$ cat config.mk
export PLATFORM = asap7
export DESIGN_NAME = mem_arbiter
export DESIGN_NICKNAME = d
export VERILOG_FILES = /design/src/rtl/mem_arb_pkg.sv /design/src/rtl/mem_arb_starve_ctr.sv /design/src/rtl/mem_arbiter.sv
export SDC_FILE = /design/constraint.sdc
export NUM_CORES = 1
export LEC_CHECK = 0
export BUFFER_PORTS_ARGS = -buffer_cell BUFx4_ASAP7_75t_R
export CORE_MARGIN = 1.5
export CORE_UTILIZATION = 50
export CORNER = TC
export CTS_BUF_LIST = BUFx4_ASAP7_75t_R
export CTS_CLUSTER_SIZE = 20
export DETAILED_ROUTE_END_ITERATION = 6
export GPL_ROUTABILITY_DRIVEN = 1
export PLACE_DENSITY = 0.9
export SLEW_MARGIN = 20
export SYNTH_ARGS = -nofsm -noshare
export SYNTH_HDL_FRONTEND = slang
export SYNTH_HIERARCHICAL = 1
export SYNTH_MINIMUM_KEEP_SIZE = 0
export SYNTH_SLANG_ARGS = --single-unit
export TNS_END_PERCENT = 50
$ cat constraint.sdc
# times in ps, capacitances in fF
create_clock -name clk -period 555 [get_ports clk]
set_input_delay 83.25 -clock clk [delete_from_list [all_inputs] [get_ports clk]]
set_output_delay 83.25 -clock clk [all_outputs]
set_load 0.5 [all_outputs]
$ cat src/rtl/mem_arb_pkg.sv
// Shared types and helpers for the two-port memory arbiter.
package mem_arb_pkg;

    typedef enum logic {
        ARB_IDLE = 1'b0,
        ARB_WAIT = 1'b1
    } arb_state_t;

    typedef enum logic {
        OWN_IF = 1'b0,
        OWN_LS = 1'b1
    } arb_owner_t;

    // Bits needed to hold values 0..max_val.
    function automatic int ctr_width(input int max_val);
        return (max_val < 1) ? 1 : $clog2(max_val + 1);
    endfunction

endpackage

$ cat src/rtl/mem_arb_starve_ctr.sv
// Starvation counter for the IF port plus the LS-first priority select.
module mem_arb_starve_ctr
    import mem_arb_pkg::*;
#(
    parameter int STARVE_LIMIT = 3
) (
    input  logic clk,
    input  logic reset,
    input  logic if_req,
    input  logic ls_req,
    input  logic if_ready,
    input  logic idle,
    output logic grant_if,
    output logic grant_ls
);

    localparam int CNT_W = ctr_width(STARVE_LIMIT);
    localparam logic [CNT_W-1:0] LIMIT = CNT_W'(STARVE_LIMIT);

    logic [CNT_W-1:0] starve_cnt;
    logic             at_limit;

    assign at_limit = (starve_cnt == LIMIT);

    // Waiting cycles include ARB_WAIT, so a long LS read stream still ages IF.
    always_ff @(posedge clk or posedge reset) begin
        if (reset) begin
            starve_cnt <= '0;
        end else if (if_ready) begin
            starve_cnt <= '0;
        end else if (if_req && !at_limit) begin
            starve_cnt <= starve_cnt + CNT_W'(1);
        end
    end

    assign grant_ls = idle && ls_req && !(if_req && at_limit);
    assign grant_if = idle && if_req && !grant_ls;

endmodule

$ cat src/rtl/mem_arbiter.sv
// Arbitrates a single-port synchronous memory between instruction fetch
// (read-only) and load/store (read/write), sequencing read latency.
module mem_arbiter
    import mem_arb_pkg::*;
#(
    parameter int ADDR_WIDTH   = 16,
    parameter int DATA_WIDTH   = 16,
    parameter int READ_LATENCY = 1,
    parameter int STARVE_LIMIT = 3
) (
    input  logic                  clk,
    input  logic                  reset,
    input  logic                  if_req,
    input  logic [ADDR_WIDTH-1:0] if_addr,
    output logic                  if_ready,
    output logic                  if_rvalid,
    output logic [DATA_WIDTH-1:0] if_rdata,
    input  logic                  ls_req,
    input  logic                  ls_we,
    input  logic [ADDR_WIDTH-1:0] ls_addr,
    input  logic [DATA_WIDTH-1:0] ls_wdata,
    output logic                  ls_ready,
    output logic                  ls_rvalid,
    output logic [DATA_WIDTH-1:0] ls_rdata,
    output logic [ADDR_WIDTH-1:0] mem_addr,
    output logic [DATA_WIDTH-1:0] mem_data,
    output logic                  mem_we,
    input  logic [DATA_WIDTH-1:0] mem_q
);

    localparam int LAT_W = ctr_width(READ_LATENCY);
    localparam logic [LAT_W-1:0] LAT_LAST = LAT_W'(READ_LATENCY);

    arb_state_t            state;
    arb_owner_t            owner;
    logic [LAT_W-1:0]      lat_cnt;
    logic [ADDR_WIDTH-1:0] addr_q;

    logic idle;
    logic grant_if;
    logic grant_ls;
    logic read_accept;
    logic read_done;

    assign idle        = (state == ARB_IDLE);
    assign read_accept = grant_if || (grant_ls && !ls_we);
    assign read_done   = (state == ARB_WAIT) && (lat_cnt == LAT_LAST);

    mem_arb_starve_ctr #(
        .STARVE_LIMIT(STARVE_LIMIT)
    ) u_starve (
        .clk     (clk),
        .reset   (reset),
        .if_req  (if_req),
        .ls_req  (ls_req),
        .if_ready(if_ready),
        .idle    (idle),
        .grant_if(grant_if),
        .grant_ls(grant_ls)
    );

    // lat_cnt runs 1..READ_LATENCY across ARB_WAIT; data returns on the last count.
    always_ff @(posedge clk or posedge reset) begin
        if (reset) begin
            state   <= ARB_IDLE;
            owner   <= OWN_IF;
            lat_cnt <= '0;
            addr_q  <= '0;
        end else begin
            case (state)
                ARB_IDLE: begin
                    if (read_accept) begin
                        state   <= ARB_WAIT;
                        owner   <= grant_ls ? OWN_LS : OWN_IF;
                        addr_q  <= grant_ls ? ls_addr : if_addr;
                        lat_cnt <= LAT_W'(1);
                    end
                end
                ARB_WAIT: begin
                    if (lat_cnt == LAT_LAST) begin
                        state   <= ARB_IDLE;
                        lat_cnt <= '0;
                    end else begin
                        lat_cnt <= lat_cnt + LAT_W'(1);
                    end
                end
                default: state <= ARB_IDLE;
            endcase
        end
    end

    always_comb begin
        if_ready  = 1'b0;
        ls_ready  = 1'b0;
        if_rvalid = 1'b0;
        ls_rvalid = 1'b0;
        if_rdata  = '0;
        ls_rdata  = '0;
        mem_addr  = '0;
        mem_data  = '0;
        mem_we    = 1'b0;
        if (!reset) begin
            if_ready = grant_if;
            ls_ready = grant_ls;
            mem_we   = grant_ls && ls_we;
            if (mem_we) begin
                mem_data = ls_wdata;
            end
            if (state == ARB_WAIT) begin
                mem_addr = addr_q;
            end else if (grant_ls) begin
                mem_addr = ls_addr;
            end else if (grant_if) begin
                mem_addr = if_addr;
            end
            if_rvalid = read_done && (owner == OWN_IF);
            ls_rvalid = read_done && (owner == OWN_LS);
            if (if_rvalid) begin
                if_rdata = mem_q;
            end
            if (ls_rvalid) begin
                ls_rdata = mem_q;
            end
        end
    end

endmodule

==> results of run 1 <==
layout by cell type (no fill, tap or decap), types with 2 or more instances in the layout:
cell,instances
BUFx4,141
AND2x2,66
AO21x1,34
INVx1,22
DFFASRHQNx1,21
TIEHIx1,21
OA21x2,19
OA211x2,17
AO221x1,16
AND3x1,3
NAND2x2,2
INVx2,2
NOR2x1,2
AOI21x1,2
BUFx3,2
critical path, stage by stage (launching register included):
cell and delay [ps]:
DFFASRHQNx1 68, INVx2 15, NAND2x2 17, OA211x2 81, INVx8 28, AND2x4 37
AO221x1 33, OA211x2 37, BUFx4 26
per-stage QoR:
step                worst slack [ps]  hold slack (ps)  power [W]  instance area (µm²)
CTS                             73.7             34.6   0.000365                 42.8
finish                          70.1             34.7   0.000364                 42.8
global route                    53.3             33.0   0.000378                 42.8
floorplan                        215             61.3   0.000286                 28.8
detailed placement               105             64.0   0.000338                 42.4
global placement                 108             63.3   0.000335                 42.4
power groups by stage:
stage | combinational [W] | clock, W | sequential, W
final | 0.000246 | 0.0000265 | 0.0000910
after CTS | 0.000247 | 0.0000268 | 0.0000911
after global placement | 0.000244 | 0 | 0.0000918
after global routing | 0.000257 | 0.0000283 | 0.0000923
after detailed placement | 0.000246 | 0 | 0.0000926
after floorplan | 0.000194 | 0 | 0.0000916
routing by layer:
| metal | track usage | vias to the layer above | part of all wire | routed length, µm |
|---|---|---|---|---|
| M4 | 0.0445 | 102 | 0.14 | 120 |
| M1 | - | 1056 | - | - |
| M7 | 0 | - | 0 | 0 |
| M6 | 0.00867 | 4 | 0.0079 | 7 |
| M3 | 0.189 | 287 | 0.46 | 404 |
| M5 | 0.0729 | 6 | 0.14 | 121 |
| M2 | 0.167 | 1311 | 0.26 | 233 |
cells by family after synthesis:
group	after synthesis	synth area share
buffers and inverters	44	0.119
DFF	21	0.285
and+or+nand+nor	76	0.250
other	2	0.00313
AOI/OAI and AO/OA	89	0.343
registers in the layout, summed over array words and instances, names as in the netlist:
| signal | cells |
|---|---|
| addr_q | 16 |
| u_starve/starve_cnt | 2 |
| lat_cnt | 1 |
| owner | 1 |
| state | 1 |
worst max path at each step:
stage | from | end | cells after the start
floorplan | if_req | mem_addr[11] | 8
global placement | if_req | mem_addr[8] | 8
detailed placement | if_req | mem_addr[5] | 8
CTS | u_starve/starve_cnt[0] | mem_addr[5] | 8
global route | u_starve/starve_cnt[0] | mem_addr[5] | 8
finish | u_starve/starve_cnt[0] | mem_addr[5] | 8
area by class of cell:
| class | count | area, µm² | area share |
|---|---|---|---|
| Tie cell | 21 | 0.919 | 0.0215 |
| Inverter | 25 | 1.22 | 0.0286 |
| Sequential cell | 21 | 7.96 | 0.186 |
| Clock buffer | 4 | 0.408 | 0.00953 |
| Timing Repair Buffer | 139 | 14.2 | 0.331 |
| Multi-Input combinational cell | 165 | 16.6 | 0.387 |
| Tap cell | 54 | 1.57 | 0.0368 |
==> run summary, run 1 <==
Crit-path max FO -> 37
Final Util -> 0.788
Ys async rst share -> 1.00
Final instance count without filler cells -> 429
Routed vias -> 2766
First-pass GRT wire length -> 1.38 mm
Clk sink count -> 21
Std cell rows -> 27
Reg2Reg Setup Slack -> 158 ps
# setup viols final -> 0
Initial DRC count -> 111
Final Hold Vio Count -> 0
R2r endpoint -> addr_q[11]
CTS Buf Count -> 3
Boundary Pins -> 138
Post CTS Setup Buffer Count -> 0
R2R depth -> 6
Die area -> 110 µm²
Netlist cell types -> 22
Vias/cell -> 6.45
Sequential area share after synthesis -> 0.285
Final period utilization -> 0.874
Final min period -> 485 ps
Port bufs -> 137
Critical path launch point type -> register
Commonest cells post-synth -> 66 x AND2x2, 34 x AO21x1, 22 x INVx1, 21 x DFFASRHQNx1, 19 x OA21x2
CTS tree -> built
Net load switching power -> 0.000128 W
1st-pass router iterations -> 4
Switching Share -> 0.352
Rel. slew slack -> 0.528
Post-synth top area cell -> DFFASRHQNx1
Slew of the pin with the lowest slew margin -> 151 ps
Post-detail-place hpwl -> 733 µm
Starting Density -> 0.514
Wirelength per Cell -> 2.07 µm
Die width -> 10.5 µm
HP Class -> input pin to async pin
Worst vdd ir -> 0.00264 V
Largest net degree at the start of global routing -> 38
Critical path class -> register to output pin
Most frequent cell after synthesis -> AND2x2
Cell area power density -> 8500 nW/µm²
Clock Skews -> 3.01 ps
Part of the power in the clock network -> 0.073
CORE AREA -> 54.3 µm²
RSZ-0062 raised after global routing -> no
GRT overflow -> 0
DRT Wirelength -> 887 µm
Dpl cells -> 425
Hold_buf cts -> 0
Worst Path Required -> 472 ps
Syn Inst Count -> 232
Type of destination of the critical path -> output pin
GR Util All Layers -> 0.0971
Final net count -> 445
Syn Std Cell Area -> 28.0 µm²
DRC errors left -> 0
Routability cong. -> 0.553
Critical Path AT -> 402 ps
Skew-Pair Late Insertion Delay -> 52 ps
CTS max path bufs -> 2
Reg clk slew, reported paths -> 22 ps
Yosys warns -> 33
DRT antenna net count -> 0
Diodes inserted -> 0
Max-Cap Viols -> 0
Clk Tree Root Cell -> BUFx4
Total internal power -> 0.000236 W
Cts repair resizes -> 0
Vias in the first global route -> 2803
Top-area cell type share of the netlist area -> 0.285
H-tree Lvls -> 1
DIE HEIGHT -> 10.5 µm
Filler cells -> 303
Sequential share of power -> 0.250
Fmax -> 2.06 GHz
Syn Area/Cell -> 0.120 µm²
Comb pwr share -> 0.677
#FFs+latches synth -> 21
Status -> completed
P_leak -> 44.2 nW
Max-slew violation count -> 0
Largest cells by area after synthesis -> DFFASRHQNx1 28%, AND2x2 21%, AO21x1 11%, AO221x1 8.3%, OA211x2 7.1%
Area Growth Syn to Fin -> 53.2%
Setup TNS -> 0 ps
Top_reg_cell synth -> DFFASRHQNx1
Reg-to-Reg Start -> u_starve/starve_cnt[0]
Share of cells above drive strength 1 -> 0.675
No activity file was read; power rests on OpenSTA's default activity.
==> run 2: changes to the inputs <==
CORE_ASPECT_RATIO = 1.5   (was unset)
==> run summary, run 2 (synthesis gave the netlist of run 1 again) <==
Final period utilization -> 0.878
Port bufs -> 137
Share of cells above drive strength 1 -> 0.675
HP Class -> input pin to async pin
Vias/cell -> 6.31
Fmax -> 2.05 GHz
Clk Tree Root Cell -> BUFx4
Worst Path Required -> 472 ps
Skew-Pair Late Insertion Delay -> 52 ps
First-pass GRT wire length -> 1.35 mm
Status -> completed
Type of destination of the critical path -> output pin
Most common cell after layout, fill and taps aside -> BUFx4
Setup TNS -> 0 ps
Max reg flops -> 16
Final net count -> 445
Routed vias -> 2781
RSZ-0062 raised after global routing -> no
Reg clk slew, reported paths -> 22 ps
Slew of the pin with the lowest slew margin -> 156 ps
DRT Wirelength -> 897 µm
CORE AREA -> 53.9 µm²
1st-pass router iterations -> 4
Std cell rows -> 33
Hold WS -> 34.6 ps
Starting Density -> 0.519
Clk sink count -> 21
Die area -> 111 µm²
Critical path class -> register to output pin
Vias in the first global route -> 2536
Post-detail-place hpwl -> 755 µm
Cts repair resizes -> 0
Largest net degree at the start of global routing -> 38
Max-slew violation count -> 0
Final min period -> 487 ps
DRT antenna net count -> 0
R2r endpoint -> addr_q[13]
Fin area -> 43.2 µm²
Reg2Reg Setup Slack -> 158 ps
Clock Skews -> 1.82 ps
Largest registers ranked by flip-flop count -> addr_q (16), u_starve/starve_cnt (2)
Cell area power density -> 8410 nW/µm²
Post CTS Setup Buffer Count -> 0
Rel. slew slack -> 0.513
Boundary Pins -> 138
DRC errors left -> 0
Crit-path max FO -> 37
Diodes inserted -> 0
Critical path launch point type -> register
P_leak -> 44.2 nW
# setup viols final -> 0
Wirelength per Cell -> 2.03 µm
Placed Area -> 42.8 µm²
R2R depth -> 6
DIE HEIGHT -> 12.2 µm
Critical Path AT -> 404 ps
CTS tree -> built
Die width -> 9.10 µm
Max-Cap Viols -> 0
Initial DRC count -> 92
CTS max path bufs -> 2
Area Growth Syn to Fin -> 54.5%
Reg-to-Reg Start -> u_starve/starve_cnt[0]
Commonest non-fill, non-tap cells in the layout -> 141 x BUFx4, 66 x AND2x2, 34 x AO21x1
CTS Buf Count -> 3
GRT overflow -> 0
Register with the most flip-flops -> addr_q
Hold_buf cts -> 0
H-tree Lvls -> 1
GR Util All Layers -> 0.0960
Routability cong. -> 0.532
Worst vdd ir -> 0.00171 V
Final Hold Vio Count -> 0
-- run 2: cell counts in the layout (fill, tap and decap cells not counted) --
Identical to the previous run, type by type.
-- run 2: worst max-delay path by stage --
| stage | from | endpoint | slack [ps] |
|---|---|---|---|
| 2_1_floorplan | if_req | mem_addr[11] | 215 |
| 3_3_place_gp | if_req | mem_addr[4] | 105 |
| 3_5_place_dp | if_req | mem_addr[4] | 102 |
| 4_1_cts | u_starve/starve_cnt[0] | mem_addr[4] | 72 |
| 5_1_grt | u_starve/starve_cnt[0] | mem_addr[6] | 55 |
| 6_report | u_starve/starve_cnt[0] | mem_addr[6] | 68 |
-- run 2: routing by layer --
| metal | wire length (µm) | part of all wire | track usage |
|---|---|---|---|
| M7 | 0 | 0 | 0 |
| M6 | 0 | 0 | 0 |
| M5 | 63 | 0.070 | 0.0394 |
| M4 | 132 | 0.15 | 0.0460 |
| M3 | 446 | 0.50 | 0.207 |
| M2 | 254 | 0.28 | 0.173 |
-- run 2: stage by stage --
step                std cells  power (W)  utilization  worst slack (ps)
floorplan                 251   0.000286            -               215
global placement          437   0.000336        0.794               105
detailed placement        437   0.000338        0.794               102
CTS                       441   0.000364        0.801              71.8
global route              441   0.000378        0.801              54.9
finish                    441   0.000363        0.801              67.8
-- run 2: where the power goes --
group / leakage, nW / switching (W) / total, W / internal (W)
registers: 3.93 / 0.00000998 / 0.0000908 / 0.0000808
logic: 39.8 / 0.000104 / 0.000246 / 0.000142
clock network: 0.477 / 0.0000133 / 0.0000263 / 0.0000130
-- run 2: cell type report --
cell class	count	area (µm²)
fillers	301	10.7
clock buffers	4	0.408
multi-input cells	165	16.6
repair buffers	139	14.2
well taps	66	1.92
flip-flops and latches	21	7.96
tie cells	21	0.919
inverters	25	1.22
-- run 2: critical path, cell delays in order (launching register included) --
cell and delay, ps:
DFFASRHQNx1 69, INVx2 16, NAND2x2 17, OA211x2 76
INVx8 29, AND2x4 38, AO221x1 32, OA211x2 37
BUFx4 27
==> run 3: changes to the inputs <==
==> constraint.sdc (replaced) <==
# times in ps, capacitances in fF
create_clock -name clk -period 555 [get_ports clk]
set_input_delay 83.25 -clock clk [delete_from_list [all_inputs] [get_ports clk]]
set_output_delay 83.25 -clock clk [all_outputs]
set_load 10 [all_outputs]
==> run summary, run 3 (synthesis gave the netlist of run 1 again) <==
Critical path class -> register to output pin
Worst Path Required -> 472 ps
Register with the most flip-flops -> addr_q
Post-detail-place hpwl -> 779 µm
GRT overflow -> 0
DRC errors left -> 0
Critical path launch point type -> register
Setup TNS -> 0 ps
CP peak stage delay -> 70 ps
Area Growth Syn to Fin -> 54.8%
Post CTS Setup Buffer Count -> 0
Wirelength per Cell -> 2.12 µm
First-pass GRT wire length -> 1.37 mm
Part of the power in the clock network -> 0.057
Fmax -> 2.23 GHz
Vias/cell -> 6.25
Type of destination of the critical path -> output pin
Crit-path slowest cell -> DFFASRHQNx1
Max-slew violation count -> 0
Hold_buf cts -> 0
Max layer used -> M5
Cell area power density -> 10600 nW/µm²
Total internal power -> 0.000238 W
RSZ-0062 raised after global routing -> no
Rel. slew slack -> 0.553
Share of cells above drive strength 1 -> 0.676
Initial DRC count -> 87
DRT Wirelength -> 935 µm
CTS tree -> built
Final Hold Vio Count -> 0
Max reg flops -> 16
M4 wire length -> 122 µm
Routability cong. -> 0.536
Crit-path max FO -> 35
Most used cell, CP -> OA211x2
Net load switching power -> 0.000218 W
Die area -> 111 µm²
Final instance count without filler cells -> 442
Vias in the first global route -> 2566
Max-Cap Viols -> 0
CORE AREA -> 53.9 µm²
GR Util All Layers -> 0.0984
Sequential share of power -> 0.199
Cts repair resizes -> 0
Hold WS -> 34.7 ps
Largest net degree at the start of global routing -> 38
Commonest non-fill, non-tap cells in the layout -> 141 x BUFx4, 66 x AND2x2, 34 x AO21x1
Cells along the critical path -> INVx2 > NAND2x2 > OA211x2 > BUFx3 > AO221x1 > OA211x2 > BUFx4
Starting Density -> 0.519
HP Class -> input pin to async pin
Comb pwr share -> 0.744
DIE HEIGHT -> 12.2 µm
Routed vias -> 2763
Port bufs -> 137
Final net count -> 446
Final period utilization -> 0.808
Skew-Pair Late Insertion Delay -> 52 ps
H-tree Lvls -> 1
Slew of the pin with the lowest slew margin -> 143 ps
Reg clk slew, reported paths -> 22 ps
Boundary Pins -> 138
Status -> completed
CTS Buf Count -> 3
1st-pass router iterations -> 4
Dpl cells -> 438
P_leak -> 44.3 nW
Most common cell after layout, fill and taps aside -> BUFx4
Largest registers ranked by flip-flop count -> addr_q (16), u_starve/starve_cnt (2)
Std cell rows -> 33
Number of buffers and inverters on the critical path -> 3
Clk Tree Root Cell -> BUFx4
Final min period -> 448 ps
CTS max path bufs -> 2
Worst vdd ir -> 0.00249 V
Diodes inserted -> 0
M3 WL -> 474 µm
# setup viols final -> 0
Clock Skews -> 2.14 ps
Clk sink count -> 21
Switching Share -> 0.478
Critical Path AT -> 365 ps
WL M2 -> 263 µm
CP top delay family -> compound AO/OA/AOI/OAI gates
Die width -> 9.10 µm
DRT antenna net count -> 0
[run 3: changes by cell type in the layout (fill, tap and decap cells not counted)]
cell | previous run | this run
BUFx3 | 2 | 3
[run 3: power groups by stage]
stage          clock network, W  logic (W)  registers (W)
2_1_floorplan                 0   0.000285      0.0000916
3_3_place_gp                  0   0.000336      0.0000919
3_5_place_dp                  0   0.000340      0.0000923
4_1_cts               0.0000261   0.000340      0.0000908
5_1_grt               0.0000277   0.000350      0.0000917
6_report              0.0000261   0.000340      0.0000908
[run 3: path summary, 6_finish.rpt]
| kind | startpoint | to | slack, ps | cells after the start |
|---|---|---|---|---|
| setup / recovery | u_starve/starve_cnt[0] | mem_addr[12] | 107 | 7 |
| hold / removal | reset | u_starve/starve_cnt[0] | 35 | 2 |
| setup reg to reg | u_starve/starve_cnt[0] | addr_q[14] | 159 | 7 |
| hold reg to reg | lat_cnt | lat_cnt | 65 | 1 |
| max in group asynchronous | reset | addr_q[11] | 406 | 3 |
| min in group clk | if_req | u_starve/starve_cnt[1] | 60 | 3 |
[run 3: metal layers]
metal / vias up / GRT usage
M1: 1058 / -
M2: 1381 / 0.169
M3: 247 / 0.216
M4: 77 / 0.0422
M5: 0 / 0.0487
M6: 0 / 0
M7: - / 0
[run 3: worst reg2reg max path, delay by kind of cell, from the launching register on]
kind	cells	stage delay (ps)
simple gates	2	78
buf+inv	2	64
flops	1	70
compound gates	3	168
[run 3: area by class of cell]
type / count / area (µm²)
clock buffer: 4 / 0.408
sequential: 21 / 7.96
tie: 21 / 0.919
fill: 306 / 10.6
timing repair buffer: 140 / 14.2
tap: 66 / 1.92
multi-input combinational: 165 / 16.6
inverter: 25 / 1.22
[run 3: per-stage QoR]
| stage | util | total power [W] | setup slack [ps] | area, µm² |
|---|---|---|---|---|
| global route | 0.803 | 0.000470 | 99.0 | 43.3 |
| finish | 0.803 | 0.000457 | 107 | 43.3 |
| detailed placement | 0.795 | 0.000432 | 138 | 42.9 |
| global placement | 0.795 | 0.000428 | 142 | 42.9 |
| floorplan | - | 0.000377 | 193 | 28.8 |
| CTS | 0.803 | 0.000457 | 111 | 43.3 |
